This design was run with modified .lib files in place of the original ASAP7 PDK's. Gate delays, capacitances and power were changed (see the excerpt below), so these are not the results of the original ASAP7. The PDK's .lef, .gds and wire RC files are unchanged.

===== src/rtl/inv_mix_columns_seq_if.sv =====
// rtl/inv_mix_columns_seq_if.sv - stream handshake bundle for the InvMixColumns engine
interface inv_mix_columns_seq_if;
    logic         in_valid;
    logic         in_ready;
    logic [127:0] in_data;
    logic         out_valid;
    logic         out_ready;
    logic [127:0] out_data;
    logic         busy;

    modport master (
        output in_valid,
        output in_data,
        output out_ready,
        input  in_ready,
        input  out_valid,
        input  out_data,
        input  busy
    );

    modport slave (
        input  in_valid,
        input  in_data,
        input  out_ready,
        output in_ready,
        output out_valid,
        output out_data,
        output busy
    );
endinterface


===== src/rtl/inv_mix_columns_seq.sv =====
// rtl/inv_mix_columns_seq.sv - multi-cycle AES InvMixColumns engine, COLS_PER_CYCLE columns per clock
module inv_mix_columns_seq #(
    parameter int COLS_PER_CYCLE = 1
) (
    input  logic                  clk,
    input  logic                  rst,
    inv_mix_columns_seq_if.slave  bus
);

    generate
        if (COLS_PER_CYCLE != 1 && COLS_PER_CYCLE != 2 && COLS_PER_CYCLE != 4) begin : g_bad_cols
            $error("inv_mix_columns_seq: COLS_PER_CYCLE must be 1, 2 or 4");
        end
    endgenerate

    typedef enum logic [1:0] {
        ST_IDLE = 2'd0,
        ST_BUSY = 2'd1,
        ST_DONE = 2'd2
    } state_t;

    state_t state_q, state_d;

    // Column c sits at index c, so index 0 is the most significant word.
    logic [0:3][31:0] data_q, data_d;
    logic [1:0]       col_cnt;
    logic [2:0]       cnt_sum;
    logic             last_step;

    function automatic logic [7:0] xtime(input logic [7:0] x);
        return {x[6:0], 1'b0} ^ (x[7] ? 8'h1b : 8'h00);
    endfunction

    function automatic logic [31:0] inv_mix_col(input logic [31:0] col);
        logic [3:0][7:0] a, x2, x4, x8, m9, mb, md, me;
        for (int i = 0; i < 4; i++) begin
            a[i]  = col[31 - 8*i -: 8];
            x2[i] = xtime(a[i]);
            x4[i] = xtime(x2[i]);
            x8[i] = xtime(x4[i]);
            m9[i] = x8[i] ^ a[i];
            mb[i] = x8[i] ^ x2[i] ^ a[i];
            md[i] = x8[i] ^ x4[i] ^ a[i];
            me[i] = x8[i] ^ x4[i] ^ x2[i];
        end
        return {me[0] ^ mb[1] ^ md[2] ^ m9[3],
                m9[0] ^ me[1] ^ mb[2] ^ md[3],
                md[0] ^ m9[1] ^ me[2] ^ mb[3],
                mb[0] ^ md[1] ^ m9[2] ^ me[3]};
    endfunction

    // col_cnt only ever holds multiples of COLS_PER_CYCLE, so the sum reaches exactly 4 on the last step.
    assign cnt_sum   = {1'b0, col_cnt} + 3'(COLS_PER_CYCLE);
    assign last_step = (cnt_sum == 3'd4);

    always_comb begin
        data_d = data_q;
        for (int k = 0; k < COLS_PER_CYCLE; k++) begin
            data_d[col_cnt + 2'(k)] = inv_mix_col(data_q[col_cnt + 2'(k)]);
        end
    end

    always_ff @(posedge clk or posedge rst) begin
        if (rst) begin
            state_q <= ST_IDLE;
        end else begin
            state_q <= state_d;
        end
    end

    always_comb begin
        state_d = state_q;
        case (state_q)
            ST_IDLE: if (bus.in_valid)  state_d = ST_BUSY;
            ST_BUSY: if (last_step)     state_d = ST_DONE;
            ST_DONE: if (bus.out_ready) state_d = ST_IDLE;
            default:                    state_d = ST_IDLE;
        endcase
    end

    always_ff @(posedge clk or posedge rst) begin
        if (rst) begin
            data_q  <= '0;
            col_cnt <= 2'd0;
        end else begin
            case (state_q)
                ST_IDLE: begin
                    if (bus.in_valid) begin
                        data_q  <= bus.in_data;
                        col_cnt <= 2'd0;
                    end
                end
                ST_BUSY: begin
                    data_q  <= data_d;
                    col_cnt <= cnt_sum[1:0];
                end
                default: ;
            endcase
        end
    end

    // Every output is decoded from registered state; handshake inputs never reach an output combinationally.
    assign bus.in_ready  = (state_q == ST_IDLE);
    assign bus.out_valid = (state_q == ST_DONE);
    assign bus.busy      = (state_q != ST_IDLE);
    assign bus.out_data  = data_q;

endmodule


===== src/flat_wrapper.sv =====
// flat-port wrapper written by rule: the top's interface ports become plain ports
module inv_mix_columns_seq_flat 
#(
    parameter int COLS_PER_CYCLE = 1
)
  (clk, rst, bus_in_valid, bus_in_data, bus_out_ready, bus_in_ready, bus_out_valid, bus_out_data, bus_busy);
  inv_mix_columns_seq_if bus_i ();
  input  logic clk;
  input  logic rst;
  input wire logic [$bits(bus_i.in_valid)-1:0] bus_in_valid;
  input wire logic [$bits(bus_i.in_data)-1:0] bus_in_data;
  input wire logic [$bits(bus_i.out_ready)-1:0] bus_out_ready;
  output wire logic [$bits(bus_i.in_ready)-1:0] bus_in_ready;
  output wire logic [$bits(bus_i.out_valid)-1:0] bus_out_valid;
  output wire logic [$bits(bus_i.out_data)-1:0] bus_out_data;
  output wire logic [$bits(bus_i.busy)-1:0] bus_busy;
  assign bus_i.in_valid = bus_in_valid;
  assign bus_i.in_data = bus_in_data;
  assign bus_i.out_ready = bus_out_ready;
  assign bus_in_ready = bus_i.in_ready;
  assign bus_out_valid = bus_i.out_valid;
  assign bus_out_data = bus_i.out_data;
  assign bus_busy = bus_i.busy;
  inv_mix_columns_seq #(.COLS_PER_CYCLE(COLS_PER_CYCLE)) u_core (.clk(clk), .rst(rst), .bus(bus_i));
endmodule

===== config.mk =====
export PLATFORM = asap7
export DESIGN_NAME = inv_mix_columns_seq_flat
export DESIGN_NICKNAME = d
export VERILOG_FILES = /design/src/rtl/inv_mix_columns_seq_if.sv /design/src/rtl/inv_mix_columns_seq.sv /design/src/flat_wrapper.sv
export SDC_FILE = /design/constraint.sdc
export NUM_CORES = 1
export LEC_CHECK = 0
export BUFFER_PORTS_ARGS = -buffer_cell BUFx4_ASAP7_75t_R
export CAP_MARGIN = 20
export CORE_MARGIN = 2
export CORE_UTILIZATION = 50
export CORNER = WC
export DETAILED_ROUTE_END_ITERATION = 16
export PLACE_DENSITY = 0.71
export SLEW_MARGIN = 20
export SYNTH_ARGS = -nofsm -noshare
export SYNTH_HDL_FRONTEND = slang
export SYNTH_SLANG_ARGS = --single-unit
export WC_NLDM_LIB_FILES = /design/modified/asap7sc7p5t_AO_RVT_SS_nldm_211120.lib /design/modified/asap7sc7p5t_INVBUF_RVT_SS_nldm_220122.lib /design/modified/asap7sc7p5t_OA_RVT_SS_nldm_211120.lib /design/modified/asap7sc7p5t_SIMPLE_RVT_SS_nldm_211120.lib /design/modified/asap7sc7p5t_SEQ_RVT_SS_nldm_220123.lib

===== constraint.sdc =====
# times in ps, capacitances in fF
create_clock -name clk -period 1034 [get_ports clk]
set_input_delay 103.4 -clock clk [delete_from_list [all_inputs] [get_ports clk]]
set_output_delay 103.4 -clock clk [all_outputs]
set_load 2 [all_outputs]

===== asap7_excerpts/config.mk =====
# Some lines of asap7/config.mk
# The design's config.mk overrides what is set with ?=.
export DONT_USE_CELLS          = *x1p*_ASAP7* *xp*_ASAP7*
export DONT_USE_CELLS          += SDF* ICG*
export IO_PLACER_H             ?= M4
export IO_PLACER_V             ?= M5
export MIN_ROUTING_LAYER       ?= M2
export MIN_CLK_ROUTING_LAYER   ?= M4
export MAX_ROUTING_LAYER       ?= M7

===== asap7_excerpts/tech.lef =====
# Some lines of asap7/lef/asap7_tech_1x_201209.lef
LAYER M2
  TYPE ROUTING ;
  DIRECTION HORIZONTAL ;
  WIDTH 0.018 ;
  PITCH 0.045 0.036 ;
END M2
LAYER M3
  TYPE ROUTING ;
  DIRECTION VERTICAL ;
  PITCH 0.036 ;
  WIDTH 0.018 ;
END M3
LAYER M4
  TYPE ROUTING ;
  DIRECTION HORIZONTAL ;
  PITCH 0.048 ;
  WIDTH 0.024 ;
END M4
LAYER M5
  TYPE ROUTING ;
  DIRECTION VERTICAL ;
  PITCH 0.048 ;
  WIDTH 0.024 ;
END M5
LAYER M6
  TYPE ROUTING ;
  DIRECTION HORIZONTAL ;
  PITCH 0.064 ;
  WIDTH 0.032 ;
END M6
LAYER M7
  TYPE ROUTING ;
  DIRECTION VERTICAL ;
  PITCH 0.064 ;
  WIDTH 0.032 ;
  TYPE ROUTING ;
  DIRECTION VERTICAL ;
END M7
# Some lines of asap7/lef/asap7sc7p5t_28_R_1x_220121a.lef
SITE asap7sc7p5t
  CLASS CORE ;
  SIZE 0.054 BY 0.270 ;
END asap7sc7p5t

===== asap7_excerpts/setRC.tcl =====
# Some lines of asap7/setRC.tcl
# Resistance in kohm and capacitance in fF, per um of wire. Final timing uses extracted values instead.
set_layer_rc -layer M2 -resistance 4.62311E-02 -capacitance 1.84542E-01
set_layer_rc -layer M3 -resistance 3.63251E-02 -capacitance 1.53955E-01
set_layer_rc -layer M4 -resistance 2.03083E-02 -capacitance 1.89434E-01
set_layer_rc -layer M5 -resistance 1.93005E-02 -capacitance 1.71593E-01
set_layer_rc -layer M6 -resistance 1.18619E-02 -capacitance 1.76146E-01
set_layer_rc -layer M7 -resistance 1.25311E-02 -capacitance 1.47030E-01
set_wire_rc -signal -resistance 3.23151E-02 -capacitance 1.73323E-01
set_wire_rc -clock -resistance 5.13971E-02 -capacitance 1.44549E-01

===== asap7_excerpts/modified/cells.lib =====
/* Modified .lib (not the original ASAP7 values) */
/* Excerpt of the modified library that the flow read. It holds, for a selection of cell families,
   the type with the most total area after synthesis of run 1. It also covers part of the worst
   setup path after synthesis of run 1. Delay tables are given for some arcs of that path, cut to
   the rows and columns near its slews and loads. Of an arc's conditions, only those that set its
   delay on the path are kept. The other tables are samples, cut to their first index points. Units
   and nominal conditions, the same in each file, are given once. Other cells, attributes and tables
   are omitted. */
/* /design/modified/asap7sc7p5t_AO_RVT_SS_nldm_211120.lib (modified) */
library (asap7sc7p5t_AO_RVT_SS_nldm_211120) {
  delay_model : table_lookup;
  capacitive_load_unit (1,ff);
  leakage_power_unit : "1pW";
  time_unit : "1ps";
  voltage_unit : "1V";
  input_threshold_pct_fall : 50;
  input_threshold_pct_rise : 50;
  nom_voltage : 0.63;
  output_threshold_pct_fall : 50;
  output_threshold_pct_rise : 50;
  slew_lower_threshold_pct_fall : 10;
  slew_lower_threshold_pct_rise : 10;
  slew_upper_threshold_pct_fall : 90;
  slew_upper_threshold_pct_rise : 90;
  lu_table_template (delay_template_7x7_x1) {
    variable_1 : input_net_transition;
    variable_2 : total_output_net_capacitance;
  }
  power_lut_template (power_template_7x7_x1) {
    variable_1 : input_transition_time;
    variable_2 : total_output_net_capacitance;
  }
  cell (AO221x1_ASAP7_75t_R) {
    area : 0.1458;
    leakage_power () {
      value : 1133.43;
    }
    pin (Y) {
      direction : output;
      function : "(A1 * A2) + (B1 * B2) + (C)";
      timing () {
        related_pin : "C";
        timing_sense : positive_unate;
        timing_type : combinational;
        when : "(A1 * !A2 * B1 * !B2)";
        cell_fall (delay_template_7x7_x1) {
          index_1 ("10, 20, 40");
          index_2 ("0.72, 1.44, 2.88");
          values ( \
            "59.0098, 66.1708, 77.8577", \
            "61.8527, 69.011, 80.7176", \
            "67.5915, 74.738, 86.4364" \
          );
        }
      }
      internal_power () {
        related_pin : "C";
        when : "(!A1 * !A2 * !B1 * !B2)";
        rise_power (power_template_7x7_x1) {
          index_1 ("5, 10");
          index_2 ("0.72, 1.44");
          values ( \
            "0.0506485, 0.052396", \
            "0.0498442, 0.0516352" \
          );
        }
      }
    }
    pin (A1) {
      direction : input;
      capacitance : 0.362839;
      rise_capacitance : 0.360485;
      fall_capacitance : 0.362839;
    }
    pin (A2) {
      direction : input;
      capacitance : 0.335874;
      rise_capacitance : 0.33512;
      fall_capacitance : 0.335874;
    }
    pin (B1) {
      direction : input;
      capacitance : 0.401434;
      rise_capacitance : 0.401342;
      fall_capacitance : 0.401434;
    }
    pin (B2) {
      direction : input;
      capacitance : 0.374381;
      rise_capacitance : 0.374381;
      fall_capacitance : 0.370985;
    }
    pin (C) {
      direction : input;
      capacitance : 0.371753;
      rise_capacitance : 0.368275;
      fall_capacitance : 0.371753;
    }
  }
}
/* /design/modified/asap7sc7p5t_INVBUF_RVT_SS_nldm_220122.lib (modified) */
library (asap7sc7p5t_INVBUF_RVT_SS_nldm_211120) {
  lu_table_template (delay_template_7x7_x1) {
    variable_1 : input_net_transition;
    variable_2 : total_output_net_capacitance;
  }
  cell (BUFx12f_ASAP7_75t_R) {
    area : 0.26244;
    pin (Y) {
      direction : output;
      function : "A";
      timing () {
        related_pin : "A";
        timing_sense : positive_unate;
        timing_type : combinational;
        cell_rise (delay_template_7x7_x1) {
          index_1 ("5, 10, 20");
          index_2 ("5.76, 11.52");
          values ( \
            "17.9896, 21.3759", \
            "19.626, 23.0133", \
            "22.7542, 26.1195" \
          );
        }
      }
    }
    pin (A) {
      direction : input;
      capacitance : 1.45778;
      rise_capacitance : 1.45778;
      fall_capacitance : 1.45713;
    }
  }
  cell (BUFx2_ASAP7_75t_R) {
    area : 0.0729;
    leakage_power () {
      value : 1414.43;
    }
    pin (Y) {
      direction : output;
      function : "A";
    }
    pin (A) {
      direction : input;
      capacitance : 0.339355;
      rise_capacitance : 0.339355;
      fall_capacitance : 0.339271;
    }
  }
  cell (INVx1_ASAP7_75t_R) {
    area : 0.04374;
    leakage_power () {
      value : 742.516;
    }
    pin (Y) {
      direction : output;
      function : "!A";
      timing () {
        related_pin : "A";
        timing_sense : negative_unate;
        timing_type : combinational;
        cell_rise (delay_template_7x7_x1) {
          index_1 ("5, 10, 20");
          index_2 ("0.72, 1.44");
          values ( \
            "10.5322, 15.5007", \
            "12.4078, 17.4106", \
            "16.1226, 21.2305" \
          );
        }
      }
    }
    pin (A) {
      direction : input;
      capacitance : 0.509314;
      rise_capacitance : 0.509314;
      fall_capacitance : 0.508739;
    }
  }
}
/* /design/modified/asap7sc7p5t_OA_RVT_SS_nldm_211120.lib (modified) */
library (asap7sc7p5t_OA_RVT_SS_nldm_211120) {
  lu_table_template (delay_template_7x7_x1) {
    variable_1 : input_net_transition;
    variable_2 : total_output_net_capacitance;
  }
  cell (OA211x2_ASAP7_75t_R) {
    area : 0.11664;
    leakage_power () {
      value : 2267.17;
    }
    pin (Y) {
      direction : output;
      function : "(A1 * B * C) + (A2 * B * C)";
      timing () {
        related_pin : "B";
        timing_sense : positive_unate;
        timing_type : combinational;
        when : "(A1 * A2 * C)";
        cell_fall (delay_template_7x7_x1) {
          index_1 ("20, 40");
          index_2 ("1.44, 2.88");
          values ( \
            "77.1458, 85.4842", \
            "86.5585, 94.8913" \
          );
        }
      }
    }
    pin (A1) {
      direction : input;
      capacitance : 0.402741;
      rise_capacitance : 0.400548;
      fall_capacitance : 0.402741;
    }
    pin (A2) {
      direction : input;
      capacitance : 0.428449;
      rise_capacitance : 0.428449;
      fall_capacitance : 0.428048;
    }
    pin (B) {
      direction : input;
      capacitance : 0.324798;
      rise_capacitance : 0.324798;
      fall_capacitance : 0.320342;
    }
    pin (C) {
      direction : input;
      capacitance : 0.333889;
      rise_capacitance : 0.333889;
      fall_capacitance : 0.327759;
    }
  }
}
/* /design/modified/asap7sc7p5t_SIMPLE_RVT_SS_nldm_211120.lib (modified) */
library (asap7sc7p5t_SIMPLE_RVT_SS_nldm_211120) {
  lu_table_template (delay_template_7x7_x1) {
    variable_1 : input_net_transition;
    variable_2 : total_output_net_capacitance;
  }
  power_lut_template (power_template_7x7_x1) {
    variable_1 : input_transition_time;
    variable_2 : total_output_net_capacitance;
  }
  cell (AND3x1_ASAP7_75t_R) {
    area : 0.08748;
    leakage_power () {
      value : 2156.15;
    }
    pin (Y) {
      direction : output;
      function : "(A * B * C)";
    }
    pin (A) {
      direction : input;
      capacitance : 0.515748;
      rise_capacitance : 0.514223;
      fall_capacitance : 0.515748;
    }
    pin (B) {
      direction : input;
      capacitance : 0.480465;
      rise_capacitance : 0.480465;
      fall_capacitance : 0.471865;
    }
    pin (C) {
      direction : input;
      capacitance : 0.479722;
      rise_capacitance : 0.479722;
      fall_capacitance : 0.46946;
    }
  }
  cell (AND4x1_ASAP7_75t_R) {
    area : 0.10206;
    pin (Y) {
      direction : output;
      function : "(A * B * C * D)";
      timing () {
        related_pin : "B";
        timing_sense : positive_unate;
        timing_type : combinational;
        cell_fall (delay_template_7x7_x1) {
          index_1 ("20, 40, 80");
          index_2 ("0.72, 1.44");
          values ( \
            "32.4834, 37.3334", \
            "40.0039, 44.9612", \
            "50.1184, 55.2911" \
          );
        }
      }
    }
    pin (A) {
      direction : input;
      capacitance : 0.519877;
      rise_capacitance : 0.519259;
      fall_capacitance : 0.519877;
    }
    pin (B) {
      direction : input;
      capacitance : 0.480285;
      rise_capacitance : 0.480285;
      fall_capacitance : 0.472004;
    }
    pin (C) {
      direction : input;
      capacitance : 0.47687;
      rise_capacitance : 0.47687;
      fall_capacitance : 0.46715;
    }
    pin (D) {
      direction : input;
      capacitance : 0.494892;
      rise_capacitance : 0.494892;
      fall_capacitance : 0.483914;
    }
  }
  cell (NAND2x1_ASAP7_75t_R) {
    area : 0.08748;
    leakage_power () {
      value : 999.502;
    }
    pin (Y) {
      direction : output;
      function : "(!A) + (!B)";
      timing () {
        related_pin : "A";
        timing_sense : negative_unate;
        timing_type : combinational;
        cell_fall (delay_template_7x7_x1) {
          index_1 ("20, 40");
          index_2 ("0.72, 1.44");
          values ( \
            "21.1431, 26.0731", \
            "26.3899, 32.2985" \
          );
        }
      }
    }
    pin (A) {
      direction : input;
      capacitance : 0.850907;
      rise_capacitance : 0.850907;
      fall_capacitance : 0.821026;
    }
    pin (B) {
      direction : input;
      capacitance : 0.850488;
      rise_capacitance : 0.850404;
      fall_capacitance : 0.850488;
    }
  }
  cell (NOR2x1_ASAP7_75t_R) {
    area : 0.08748;
    leakage_power () {
      value : 1582.46;
    }
    pin (Y) {
      direction : output;
      function : "(!A * !B)";
      timing () {
        related_pin : "B";
        timing_sense : negative_unate;
        timing_type : combinational;
        cell_fall (delay_template_7x7_x1) {
          index_1 ("40, 80");
          index_2 ("0.72, 1.44, 2.88");
          values ( \
            "23.2754, 29.1559, 38.3406", \
            "31.5201, 39.7994, 52.4035" \
          );
        }
      }
    }
    pin (A) {
      direction : input;
      capacitance : 0.921401;
      rise_capacitance : 0.89483;
      fall_capacitance : 0.921401;
    }
    pin (B) {
      direction : input;
      capacitance : 0.936541;
      rise_capacitance : 0.936541;
      fall_capacitance : 0.934852;
    }
  }
  cell (OR3x1_ASAP7_75t_R) {
    area : 0.08748;
    leakage_power () {
      value : 1333.93;
    }
    pin (Y) {
      direction : output;
      function : "(A) + (B) + (C)";
      timing () {
        related_pin : "A";
        timing_sense : positive_unate;
        timing_type : combinational;
        cell_fall (delay_template_7x7_x1) {
          index_1 ("10, 20, 40");
          index_2 ("0.72, 1.44, 2.88");
          values ( \
            "63.1597, 71.6702, 85.5821", \
            "66.5691, 75.0776, 88.9689", \
            "75.1064, 83.5621, 97.4615" \
          );
        }
      }
    }
    pin (A) {
      direction : input;
      capacitance : 0.400901;
      rise_capacitance : 0.400901;
      fall_capacitance : 0.40036;
    }
    pin (B) {
      direction : input;
      capacitance : 0.372959;
      rise_capacitance : 0.368146;
      fall_capacitance : 0.372959;
    }
    pin (C) {
      direction : input;
      capacitance : 0.37334;
      rise_capacitance : 0.366818;
      fall_capacitance : 0.37334;
    }
  }
  cell (TIEHIx1_ASAP7_75t_R) {
    area : 0.04374;
    leakage_power () {
      value : 1.34294;
    }
    pin (H) {
      direction : output;
      function : "1";
    }
  }
  cell (XNOR2x1_ASAP7_75t_R) {
    area : 0.17496;
    pin (Y) {
      direction : output;
      function : "(A * B) + (!A * !B)";
      timing () {
        related_pin : "A";
        timing_sense : negative_unate;
        timing_type : combinational;
        when : "!B";
        cell_rise (delay_template_7x7_x1) {
          index_1 ("20, 40, 80, 160");
          index_2 ("1.44, 2.88, 5.76, 11.52");
          values ( \
            "23.6898, 33.0035, 51.2352, 87.3278", \
            "29.8141, 39.0675, 57.4763, 93.4831", \
            "38.2254, 50.5648, 70.4914, 106.337", \
            "49.5806, 65.9479, 91.8267, 132.422" \
          );
        }
      }
    }
    pin (A) {
      direction : input;
      capacitance : 1.04482;
      rise_capacitance : 1.03586;
      fall_capacitance : 1.04482;
    }
    pin (B) {
      direction : input;
      capacitance : 1.05144;
      rise_capacitance : 1.04712;
      fall_capacitance : 1.05144;
    }
  }
  cell (XNOR2x2_ASAP7_75t_R) {
    area : 0.16038;
    leakage_power () {
      value : 4001.55;
    }
    pin (Y) {
      direction : output;
      function : "(A * B) + (!A * !B)";
      internal_power () {
        related_pin : "B";
        when : "!A";
        rise_power (power_template_7x7_x1) {
          index_1 ("5, 10");
          index_2 ("1.44, 2.88");
          values ( \
            "0.352974, 0.35801", \
            "0.349744, 0.354674" \
          );
        }
      }
    }
    pin (A) {
      direction : input;
      capacitance : 0.676643;
      rise_capacitance : 0.676033;
      fall_capacitance : 0.676643;
    }
    pin (B) {
      direction : input;
      capacitance : 0.644093;
      rise_capacitance : 0.644093;
      fall_capacitance : 0.580236;
    }
  }
}
/* /design/modified/asap7sc7p5t_SEQ_RVT_SS_nldm_220123.lib (modified) */
library (asap7sc7p5t_SEQ_RVT_SS_nldm_220123) {
  lu_table_template (delay_template_7x7) {
    variable_1 : input_net_transition;
    variable_2 : total_output_net_capacitance;
  }
  power_lut_template (passive_power_template_7x1) {
    variable_1 : input_transition_time;
  }
  cell (DFFASRHQNx1_ASAP7_75t_R) {
    area : 0.37908;
    leakage_power () {
      value : 3123.42;
    }
    pin (QN) {
      direction : output;
      function : "IQN";
      timing () {
        related_pin : "CLK";
        timing_sense : non_unate;
        timing_type : rising_edge;
        cell_rise (delay_template_7x7) {
          index_1 ("5, 10");
          index_2 ("0.72, 1.44, 2.88");
          values ( \
            "72.3947, 80.2002, 93.1434", \
            "74.163, 81.9827, 94.9221" \
          );
        }
      }
    }
    pin (CLK) {
      direction : input;
      capacitance : 0.329826;
      rise_capacitance : 0.329826;
      fall_capacitance : 0.329381;
      internal_power () {
        when : "(!D * !RESETN * !SETN * !QN)";
        rise_power (passive_power_template_7x1) {
          index_1 ("5, 10, 20");
          values ( \
            "0.165569, 0.164343, 0.162401" \
          );
        }
      }
    }
    pin (D) {
      direction : input;
      capacitance : 0.401136;
      rise_capacitance : 0.401136;
      fall_capacitance : 0.396487;
    }
    pin (RESETN) {
      direction : input;
      capacitance : 0.535059;
      rise_capacitance : 0.535059;
      fall_capacitance : 0.53281;
    }
    pin (SETN) {
      direction : input;
      capacitance : 0.780072;
      rise_capacitance : 0.780072;
      fall_capacitance : 0.779684;
    }
    ff (IQN,IQNN) {
      clear : "!SETN";
      clocked_on : "CLK";
      next_state : "!D";
      preset : "!RESETN";
    }
  }
}

The following results are with the modified .lib, not the original.
=== Word level (Yosys, flattened, before mapping) ===
Cells that the tools add are included.

* Add/subtract/negate cells: 1
* $lt $le $gt $ge: 2
* Equality and inequality tests: 6
* Multiplexer cells: 26
* Bitwise gates (word level): 49
* Reductions and logical operators: 6

{| class="wikitable"
|+ Operators by type and width
! cell !! number
|-
| 8-bit XOR || 48
|-
| 128-bit case mux with 2 select lines || 1
|-
| 128-bit bitwise mux || 1
|-
| 128-bit 2-to-1 mux || 1
|-
| 32-bit 2-to-1 mux || 3
|-
| 32-bit binary-select mux with 2-bit select || 1
|-
| 32-bit demux with 2-bit select || 1
|-
| 5-bit 2-to-1 mux || 12
|-
| 2-bit 2-to-1 mux || 4
|-
| 2-bit case mux with 3 select lines || 1
|-
| 2-bit != test, second input constant || 2
|-
| 2-bit case mux with 2 select lines || 1
|-
| 2-bit nonzero test || 2
|-
| 2-bit by 1-bit adder with 3-bit output, second input constant || 1
|-
| 3-bit equality test, second input constant || 1
|-
| 3-bit >= comparator, second input constant || 1
|-
| 3-bit by 1-bit less-than comparator with 1-bit output, second input constant || 1
|-
| 2-bit inverter with 3-bit output || 1
|-
| 3-bit AND reduction || 1
|-
| 2-bit by 1-bit equality test with 1-bit output, second input constant || 1
|-
| 2-bit equality test, second input constant || 1
|-
| 2-bit logical NOT || 1
|-
| 2-bit by 1-bit != test with 1-bit output, second input constant || 1
|-
| 2-bit AND reduction || 1
|-
| 1-bit logical AND || 1
|}

* Register bits: 132
* Bits of input ports: 132
* Output and inout bits: 131
* Word-level logic and storage cells: 96

=== Logic depth before layout (Yosys ltp) ===
Gate-level depths: netlist of run 1.

* Word-level depth: 17
* Mapped depth: 16
* Mapped depth without buffers: 10

=== Worst setup path after synthesis of run 1 ===
Ideal clock, no wire load.

* Path type: register to register
* From: reg u_core.col_cnt[0]
* To: reg u_core.data_q (netlist bit u_core.bus.out_data[12])
* Library setup time: 10.0 ps
* Arrival time: 778.3 ps
* Required time: 1,024.0 ps
* Path slack: 245.6 ps
* Cell stages (with the launch flop): 15
* Buffers on the path: 4
* Period minus slack after synthesis: 788.4 ps
* Cell sequence: DFFASRHQNx1 -> BUFx6f -> BUFx12f -> BUFx2 -> NAND2x1 -> OA211x2 -> NOR2x1 -> XNOR2x2 -> OR3x1 -> AND4x1 -> OR4x1 -> XNOR2x1 -> NOR2x1 -> AO221x1 -> BUFx3

* Longest elaborated chain between the ends: 15
* Elaborated cells on any way between the ends: 44
* Those cells by class: order compare: 2; mux: 18; bitwise: 23; reduce/logical: 1

{| class="wikitable"
|+ RTL lines
! element !! RTL line !! text
|-
| start: declaration || inv_mix_columns_seq.sv:26 || <nowiki>logic [1:0] col_cnt;</nowiki>
|-
| start signal: assignment || inv_mix_columns_seq.sv:95 || <nowiki>col_cnt <= cnt_sum[1:0];</nowiki>
|-
| 2-bit inverter with 3-bit output (not written as such) * || inv_mix_columns_seq.sv:59 || <nowiki>data_d[col_cnt + 2'(k)] = inv_mix_col(data_q[col_cnt + 2'(k)]);</nowiki>
|-
| 32-bit binary-select mux with 2-bit select || inv_mix_columns_seq.sv:59 ||
|-
| 32-bit 2-to-1 mux (not written as such) (2 in a row) || inv_mix_columns_seq.sv:59 ||
|-
| 8-bit XOR || inv_mix_columns_seq.sv:31 || <nowiki>return {x[6:0], 1'b0} ^ (x[7] ? 8'h1b : 8'h00);</nowiki>
|-
| 5-bit 2-to-1 mux or 8-bit XOR (tied branches) || inv_mix_columns_seq.sv:31 ||
|-
| 8-bit XOR or 5-bit 2-to-1 mux (tied branches) || inv_mix_columns_seq.sv:31 ||
|-
| 8-bit XOR || inv_mix_columns_seq.sv:31 ||
|-
| 8-bit XOR (2 in a row) || inv_mix_columns_seq.sv:43 || <nowiki>md[i] = x8[i] ^ x4[i] ^ a[i];</nowiki>
|-
| 8-bit XOR (3 in a row) || inv_mix_columns_seq.sv:48 || <nowiki>md[0] ^ m9[1] ^ me[2] ^ mb[3],</nowiki>
|-
| 128-bit bitwise mux * || inv_mix_columns_seq.sv:59 ||
|-
| 128-bit case mux with 2 select lines * || inv_mix_columns_seq.sv:86 || <nowiki>case (state_q)</nowiki>
|-
| end signal: assignment || inv_mix_columns_seq.sv:89 || <nowiki>data_q <= bus.in_data;</nowiki>
|-
| end signal: assignment || inv_mix_columns_seq.sv:94 || <nowiki>data_q <= data_d;</nowiki>
|-
| end: declaration || inv_mix_columns_seq.sv:25 || <nowiki>logic [0:3][31:0] data_q, data_d;</nowiki>
|}

Mark *: on every way between the ends. The rest lies on a longest branch, timed or not. The select of a mux whose other input is x is not followed.
A chain may end at the register's enable or synchronous reset.

=== Worst setup path after layout of run 1 ===
Same ends and word-level chain as after synthesis.

=== The excerpt's cells in the synthesized netlist of run 1 ===
{| class="wikitable"
|+ Instances and area
! cell !! number !! area (um^2)
|-
| DFFASRHQNx1 || 132 || 50.039
|-
| XNOR2x2 || 182 || 29.189
|-
| AO221x1 || 117 || 17.059
|-
| BUFx2 || 185 || 13.486
|-
| NOR2x1 || 86 || 7.523
|-
| OA211x2 || 59 || 6.882
|-
| INVx1 || 136 || 5.949
|-
| AND3x1 || 59 || 5.161
|-
| NAND2x1 || 59 || 5.161
|-
| OR3x1 || 6 || 0.525
|-
| XNOR2x1 || 3 || 0.525
|-
| BUFx12f || 1 || 0.262
|-
| AND4x1 || 2 || 0.204
|-
| TIEHIx1 || 1 || 0.044
|-
| other types (18) || 152 || 20.835
|-
| all cells || 1,180 || 162.844
|}

=== Worst setup path after synthesis of run 1, arc by arc ===
Ideal clock, no wire load.

* Path type: register to register
* Launch clock arrival: 0.0 ps

{| class="wikitable"
|+ Arc by arc
! cell !! pins !! edge in and out !! slew at the input (ps) !! fanout !! output load (fF) !! cell delay (ps) !! arrival at the output (ps)
|-
| DFFASRHQNx1 || CLK -> QN || rise -> rise || 0.0 || 1 || 0.75 || 70.9 || 70.9
|-
| BUFx6f || A -> Y || rise -> rise || 29.2 || 9 || 6.79 || 29.3 || 100.2
|-
| BUFx12f || A -> Y || rise -> rise || 19.4 || 10 || 5.41 || 22.4 || 122.6
|-
| BUFx2 || A -> Y || rise -> rise || 11.7 || 10 || 5.27 || 34.5 || 157.2
|-
| NAND2x1 || A -> Y || rise -> fall || 36.9 || 1 || 0.32 || 22.4 || 179.5
|-
| OA211x2 || B -> Y || fall -> fall || 25.3 || 1 || 0.93 || 76.7 || 256.2
|-
| NOR2x1 || B -> Y || fall -> rise || 29.4 || 6 || 3.87 || 45.1 || 301.3
|-
| XNOR2x2 || B -> Y || rise -> fall || 70.9 || 3 || 2.12 || 69.3 || 370.6
|-
| OR3x1 || A -> Y || fall -> fall || 23.0 || 5 || 2.62 || 87.7 || 458.3
|-
| AND4x1 || B -> Y || fall -> fall || 58.2 || 1 || 0.38 || 42.2 || 500.6
|-
| OR4x1 || D -> Y || fall -> fall || 13.2 || 3 || 3.13 || 117.6 || 618.2
|-
| XNOR2x1 || A -> Y || fall -> rise || 72.1 || 4 || 3.27 || 51.0 || 669.1
|-
| NOR2x1 || B -> Y || rise -> fall || 68.3 || 1 || 0.37 || 25.4 || 694.6
|-
| AO221x1 || C -> Y || fall -> fall || 24.2 || 1 || 0.39 || 59.8 || 754.4
|-
| BUFx3 || A -> Y || fall -> fall || 20.6 || 1 || 0.40 || 24.0 || 778.3
|}

* Arrival time: 778.3 ps
* Required time: 1,024.0 ps
* Path slack: 245.6 ps

The following results are with the modified .lib, not the original.
==> run_results.csv, run 1 <==
group,metric,value,unit
outcome,status,"finished, final reports clean",
setup_path,cp-end-kind,"register",
final_layout,insertedDiodeCount,0,
route,first_iter_violations,466,
yosys,ys_seq_elements,132,
sta,max_slew.worst_pin.slew,225,ps
final_layout,area_growth,18.6,%
setup_path,crit_arrival,961,ps
grt,grt_pass1_vias,10800,
grt,track_usage,11.5,%
grt,grt_max_degree,126,
cts,root_buffer,"BUFx4",
route,wirelength_m2,1640,um
setup_path,worstReg2RegEnd,"u_core.bus.out_data[12]",
setup_path,crit_fanout,74,
yosys,seq_area_frac_synth,30.7,%
yosys,netlist_top_cells_area,"DFFASRHQNx1, XNOR2x2, AO221x1, BUFx2, NOR2x1",
sta,fmax,1130,MHz
floorplanning,chipHeight,22.0,um
floorplanning,die_area,486,um^2
floorplanning,core_area,320,um^2
route,drt-vias-per-instance,7.90,
cts,cts_resized,0,
yosys,netlist.area_leader.share,30.7,%
final_layout,nets,1552,
yosys,synth_top_area_cell,"DFFASRHQNx1",
setup_path,crit_required,1113,ps
sta,fin_crit_sh,85.2,%
sta,hold_violations,0,
flow_run,cap_violations,0,
sta,timing.slew.headroom,29.7,%
route,wire_per_inst,3.04,um
placement,port_buffers,262,
setup_path,crit_path_start_kind,"register",
route,m3_length,2170,um
cts,cts_inserted_buffers,17,
route,wl_m4,743,um
cts,path_clk_slew,17,ps
yosys,avgSynthCellArea,0.138,um^2
cts,postCtsSetupBuffers,0,
yosys,ys_types,32,
grt,grt_first_pass_wirelength,6790,um
sta,fin_crit,881,ps
cts,clk_latency,93,ps
yosys,syn-instance-count,1180,
cts,ctsLongestPathBuffers,2,
route,drc,0,
yosys,synth_area,163,um^2
sta,drv_slew,0,
setup_path,ff2ff_setup_slack,153,ps
cts,clock-sinks,132,
cts,cts_tree,"built",
floorplanning,io_pins,263,
grt,grt.overflow.total,0,
yosys,synth-warning-count,1,
cts,cts_hold_buf,0,
route,drtPass1Iterations,4,
route,ant_nets,0,
floorplanning,die_w,22.0,um
placement,gp_congestion,0.587,
cts,htreeDepth,4,
floorplanning,core.rowCount,66,
sta,finalSetupViolations,0,
setup_path,r2r_cells,12,
placement,dp_hpwl,3620,um
sta,fin_skew,6.82,ps
floorplanning,initial_core_util,50.8,%
route,vias,12400,
setup_path,path_class,"register to register",
sta,rsz0062_at_grt,"no",
setup_path,timing.rr.start,"u_core.col_cnt[0]",
sta,tns,0,ps
route,drt_wl_total,4750,um
min_path,hold_path.class,"input port to asynchronous set/reset pin",
final_layout,layout-drive-gt1-share,45.8,%
[metal layers]
| metal | GRT usage (%) | share of wire [%] |
|---|---|---|
| M7 | 0 | 0 |
| M6 | 0 | 0 |
| M5 | 2.88 | 4.0 |
| M4 | 4.99 | 16 |
| M3 | 22.1 | 46 |
| M2 | 26.2 | 35 |
[critical path: stages (launching register included)]
cell and delay, ps:
DFFASRHQNx1 92, BUFx6f 49, BUFx6f 70, NAND2x1 36, OA211x2 89, NOR2x1 51
XNOR2x2 77, XNOR2x2 60, AOI211x1 28, OR4x1 132, XNOR2x1 58, NOR2x1 30
AO221x1 63
[cells in the mapped netlist]
library cell	instances
AND2x2	36
AND2x4	1
AND3x1	59
AND4x1	2
AO211x2	26
AO21x1	15
AO221x1	117
AO222x2	1
AOI211x1	18
AOI21x1	3
AOI22x1	1
BUFx12f	1
BUFx2	185
BUFx3	5
BUFx6f	1
DFFASRHQNx1	132
INVx1	136
INVx3	1
NAND2x1	59
NAND3x1	1
NOR2x1	86
OA211x2	59
OA21x2	12
OAI21x1	7
OAI22x1	1
OR2x2	4
OR3x1	6
OR4x1	1
TIEHIx1	1
XNOR2x1	3
XNOR2x2	182
XOR2x2	18
[per-stage QoR]
step	utilization (%)	hold WS, ps	worst slack, ps	area, um^2	instances
after floorplan	-	96.5	246	169	1311
after global placement	58.5	106	189	187	1530
after detailed placement	58.5	107	174	187	1530
after CTS	60.1	60.4	171	193	1562
after global routing	60.3	34.1	133	193	1565
final	60.3	39.6	153	193	1565
[layout by cell type, fill, tap and decap left out, types with 12 or more instances in the layout]
master,n
TIEHIx1,132
OA21x2,12
DFFASRHQNx1,132
XOR2x2,18
BUFx6f,17
NOR2x1,86
BUFx10,16
XNOR2x2,182
INVx1,134
NAND2x1,59
AND2x2,36
AOI211x1,18
OA211x2,59
AO221x1,117
AND3x1,59
BUFx4,263
AO21x1,15
AO211x2,26
[sequential cells by signal, summed over array words and instances, names as in the netlist]
signal,cells
u_core.state_q,2
u_core.bus.out_data,128
u_core.col_cnt,2
[how the worst max path moves through the flow]
stage                      startpoint                       to  slack, ps
finish              u_core.col_cnt[0]  u_core.bus.out_data[12]        153
global route        u_core.col_cnt[0]  u_core.bus.out_data[12]        133
CTS                 u_core.col_cnt[0]  u_core.bus.out_data[12]        171
detailed placement  u_core.col_cnt[0]  u_core.bus.out_data[12]        174
global placement    u_core.col_cnt[0]  u_core.bus.out_data[12]        189
floorplan           u_core.col_cnt[0]  u_core.bus.out_data[12]        246
[final cells by class]
class                           count  area (um^2)
Clock inverter                      8        0.510
Multi-Input combinational cell    718         92.4
Inverter                          137         6.08
Tap cell                          132         3.85
Tie cell                          132         5.77
Clock buffer                       24         4.69
Sequential cell                   132         50.0
Timing Repair Buffer              282         29.8
Fill cell                        1717          127
[kinds of logic (layout without fill, tap and decap cells)]
kind of cell | after synthesis | after routing | share of synthesized area [%]
buf+inv | 329 | 451 | 12.5
simple gates | 255 | 255 | 13.8
other cells | 1 | 132 | 0.0269
compound gates | 260 | 260 | 22.9
flops | 132 | 132 | 30.7
xor+xnor | 203 | 203 | 20.0
Power of run 1 is left out: the tool's default activity adds up to more than one toggle a clock period on the data nets, which glitch-free logic cannot reach.
==> run 2, diff against run 1 <==
- RECOVER_POWER: not set -> 25
The following results are with the modified .lib, not the original.
==> run_results.csv, run 2 (synthesis gave the netlist of run 1 again) <==
group,metric,value,unit
route,wire_per_inst,3.03,um
final_layout,fin_cells,1565,
outcome,violations,"max-slew violations",
cts,cts_tree,"built",
grt,track_usage,11.5,%
sta,finalSetupViolations,0,
final_layout,final_common_cell,"BUFx4",
placement,dp.cells,1530,
setup_path,timing.rr.start,"u_core.col_cnt[0]",
grt,grt.overflow.total,0,
cts,root_buffer,"BUFx4",
sta,rsz0062_at_grt,"no",
floorplanning,die_area,486,um^2
sta,max_slew.worst_pin.slew,362,ps
final_layout,area_growth,18.4,%
sta,hold_violations,0,
min_path,min_to,"u_core.state_q[1]",
placement,port_buffers,262,
final_layout,final_cell_mix,"BUFx4, XNOR2x2, INVx1",
route,first_iter_violations,443,
cts,cts_inserted_buffers,17,
final_layout,post-route-util,60.2,%
min_path,hold_path.class,"input port to register",
sta,drv_slew,101,
grt,grt_pass1_vias,10800,
route,drc,0,
cts,cts_hold_buf,0,
route,drt-vias-per-instance,7.87,
floorplanning,initial_core_util,50.8,%
grt,grt_first_pass_wirelength,6790,um
sta,fin_crit_sh,85.1,%
setup_path,r2r_cells,12,
placement,gp_congestion,0.587,
cts,htreeDepth,4,
min_path,hold_path_depth,3,
sta,fmax,1140,MHz
setup_path,path_cells,"BUFx6f -> BUFx6f -> NAND2x1 -> OA211x2 -> NOR2x1 -> XNOR2x2 -> XNOR2x2 -> AOI211x1 -> OR4x1 -> XNOR2x1 -> NOR2x1 -> AO221x1",
sta,fin_crit,880,ps
setup_path,cpPeakStageDelay,132,ps
final_layout,largest_reg_flops,128,
cts,clock-sinks,132,
grt,grt_max_degree,126,
final_layout,layout-drive-gt1-share,45.7,%
outcome,status,"complete, but fails checks",
floorplanning,chipHeight,22.0,um
route,drtPass1Iterations,4,
placement,dp_hpwl,3620,um
route,ant_nets,0,
floorplanning,io_pins,263,
sta,tns,0,ps
flow_run,cap_violations,0,
cts,cts_resized,0,
setup_path,ff2ff_setup_slack,154,ps
setup_path,cp-end-kind,"register",
setup_path,crit_path_top_delay_cell,"OR4x1",
final_layout,fillers,1724,
floorplanning,core_area,320,um^2
cts,ctsLongestPathBuffers,2,
cts,clk_latency,93,ps
route,drt_wl_total,4740,um
cts,path_clk_slew,17,ps
setup_path,crit_required,1114,ps
floorplanning,core.rowCount,66,
route,vias,12300,
setup_path,path_class,"register to register",
floorplanning,die_w,22.0,um
sta,fin_skew,7.43,ps
setup_path,crit_arrival,960,ps
setup_path,worstReg2RegEnd,"u_core.bus.out_data[12]",
final_layout,insertedDiodeCount,0,
sta,timing.slew.headroom,-13.2,%
setup_path,crit_fanout,74,
final_layout,nets,1552,
setup_path,crit_path_start_kind,"register",
cts,postCtsSetupBuffers,0,
min_path,hp-start,"bus_out_ready",
## run 2: worst max-delay path by stage
stage	to	cells past startpoint	start
6_report	u_core.bus.out_data[12]	12	u_core.col_cnt[0]
3_3_place_gp	u_core.bus.out_data[12]	12	u_core.col_cnt[0]
5_1_grt	u_core.bus.out_data[12]	12	u_core.col_cnt[0]
3_5_place_dp	u_core.bus.out_data[12]	12	u_core.col_cnt[0]
4_1_cts	u_core.bus.out_data[12]	12	u_core.col_cnt[0]
2_1_floorplan	u_core.bus.out_data[12]	14	u_core.col_cnt[0]
## run 2: layout make-up
class                   count  area (um^2)  area share (%)
flip-flops and latches    132         50.0            26.0
inverters                 137         6.04            3.13
clock inverters             8        0.510           0.265
clock buffers              24         4.69            2.44
well taps                 132         3.85            2.00
tie cells                 132         5.77            3.00
multi-input cells         718         92.4            47.9
repair buffers            282         29.5            15.3
## run 2: worst max-delay path, delay by kind of cell, from the launching register on
family	cells	cell delay [ps]
xor gates and xnor gates	3	195
and+or+nand+nor	4	249
AOI/OAI and AO/OA	3	179
DFF	1	92
buffers and inverters	2	117
## run 2: metrics by stage
| stage | setup WS (ps) | hold WS (ps) | cell area [um^2] |
|---|---|---|---|
| 2_1_floorplan | 246 | 96.5 | 169 |
| 3_3_place_gp | 189 | 106 | 187 |
| 3_5_place_dp | 174 | 107 | 187 |
| 4_1_cts | 171 | 60.4 | 193 |
| 5_1_grt | 133 | 58.8 | 193 |
| 6_report | 154 | 64.8 | 193 |
## run 2: metal layers
metal / vias up / track usage [%] / routed length (um)
M4: 177 / 4.99 / 699
M3: 1096 / 22.1 / 2170
M1: 4238 / - / -
M5: 0 / 2.88 / 189
M2: 6799 / 26.2 / 1680
M7: - / 0 / 0
M6: 0 / 0 / 0
Power of run 2 is left out for the same reason.
==> run 3, diff against run 2 <==
- MAX_ROUTING_LAYER: not set -> M5
The following results are with the modified .lib, not the original.
==> run_results.csv, run 3 (synthesis gave the netlist of run 1 again) <==
group,metric,value,unit
outcome,status,"complete, but fails checks",
outcome,violations,"max-slew violations",
grt,grt_pass1_vias,10800,
cts,htreeDepth,4,
route,m3_length,2210,um
final_layout,post-route-util,60.3,%
setup_path,cp_num_buf_inv,2,
final_layout,insertedDiodeCount,0,
sta,hold_violations,0,
min_path,hp-start,"bus_out_ready",
route,wirelength_m2,1680,um
sta,drv_slew,135,
cts,clk_latency,93,ps
setup_path,cp-end-kind,"register",
setup_path,path_delay_family,"simple AND/OR/NAND/NOR gates",
route,vias,12100,
setup_path,path_cells,"BUFx6f -> BUFx6f -> NAND2x1 -> OA211x2 -> NOR2x1 -> XNOR2x2 -> XNOR2x2 -> AOI211x1 -> OR4x1 -> XNOR2x1 -> NOR2x1 -> AO221x1",
min_path,min_to,"u_core.state_q[1]",
min_path,hold_path_depth,3,
route,top_layer,"M5",
placement,place_area,187,um^2
final_layout,stdcell_area,193,um^2
cts,clock-sinks,132,
setup_path,crit_path_start_kind,"register",
setup_path,worstReg2RegEnd,"u_core.bus.out_data[12]",
sta,fmax,1140,MHz
floorplanning,io_pins,263,
sta,fin_crit,880,ps
placement,port_buffers,262,
cts,cts_resized,0,
setup_path,path_class,"register to register",
setup_path,cpPeakStageDelay,130,ps
route,drc,0,
grt,grt.overflow.total,0,
placement,dp.cells,1530,
floorplanning,core.rowCount,66,
sta,fin_skew,6.23,ps
floorplanning,initial_core_util,50.8,%
route,first_iter_violations,406,
placement,gp_congestion,0.665,
cts,cts_tree,"built",
cts,ctsLongestPathBuffers,2,
cts,cts_inserted_buffers,17,
setup_path,ff2ff_setup_slack,154,ps
setup_path,crit_path_top_delay_cell,"OR4x1",
flow_run,cap_violations,0,
final_layout,area_growth,18.6,%
sta,tns,0,ps
route,drt-vias-per-instance,7.76,
setup_path,timing.rr.start,"u_core.col_cnt[0]",
final_layout,final_common_cell,"BUFx4",
setup_path,crit_fanout,74,
route,wl_m4,702,um
placement,dp_hpwl,3650,um
setup_path,crit_arrival,960,ps
final_layout,largest_reg_flops,128,
cts,root_buffer,"BUFx4",
setup_path,r2r_cells,12,
final_layout,fin_cells,1564,
cts,path_clk_slew,16,ps
sta,max_slew.worst_pin.slew,756,ps
sta,finalSetupViolations,0,
route,wire_per_inst,3.05,um
sta,timing.slew.headroom,-136,%
route,drt_wl_total,4780,um
floorplanning,chipHeight,22.0,um
setup_path,crit_required,1113,ps
final_layout,nets,1551,
cts,cts_hold_buf,0,
floorplanning,core_area,320,um^2
floorplanning,die_area,486,um^2
route,ant_nets,0,
final_layout,fillers,1682,
route,drtPass1Iterations,5,
final_layout,layout-drive-gt1-share,45.7,%
cts,postCtsSetupBuffers,0,
floorplanning,die_w,22.0,um
sta,fin_crit_sh,85.1,%
final_layout,final_cell_mix,"BUFx4, XNOR2x2, INVx1",
sta,rsz0062_at_grt,"no",
grt,grt_max_degree,126,
grt,grt_first_pass_wirelength,6780,um
grt,track_usage,15.0,%
min_path,hold_path.class,"input port to register",
[run 3: metrics by stage]
stage	setup WS, ps	hold slack, ps
final	154	65.6
after detailed placement	173	108
after CTS	171	61.0
after global placement	187	105
after global routing	124	60.2
after floorplan	246	96.5
[run 3: area by class of cell]
type,count,area [um^2],share of cell area (%)
clock buffer,27,5.37,2.78
clock inverter,5,0.335,0.174
inverter,137,6.04,3.12
multi-input combinational,718,92.4,47.8
sequential,132,50.0,25.9
tap,132,3.85,1.99
tie,132,5.77,2.99
timing repair buffer,281,29.4,15.2
[run 3: worst max path at each step]
stage                 startpoint                 endpoint  slack, ps  cells past startpoint
2_1_floorplan  u_core.col_cnt[0]  u_core.bus.out_data[12]        246                     14
3_3_place_gp   u_core.col_cnt[0]  u_core.bus.out_data[12]        187                     12
3_5_place_dp   u_core.col_cnt[0]  u_core.bus.out_data[12]        173                     12
4_1_cts        u_core.col_cnt[0]  u_core.bus.out_data[12]        171                     12
5_1_grt        u_core.col_cnt[0]  u_core.bus.out_data[12]        124                     12
6_report       u_core.col_cnt[0]  u_core.bus.out_data[12]        154                     12
[run 3: layer usage]
layer	global-route usage, %	vias to the layer above
M4	5.32	161
M1	-	4238
M3	22.4	1038
M7	-	-
M2	25.9	6694
M5	2.92	0
M6	-	0
[run 3: worst reg2reg max path: stages, from the launching register on]
cell,delay [ps]
DFFASRHQNx1,91
BUFx6f,49
BUFx6f,65
NAND2x1,75
OA211x2,90
NOR2x1,53
XNOR2x2,77
XNOR2x2,61
AOI211x1,26
OR4x1,130
XNOR2x1,59
NOR2x1,29
AO221x1,62
Power of run 3 is left out for the same reason.
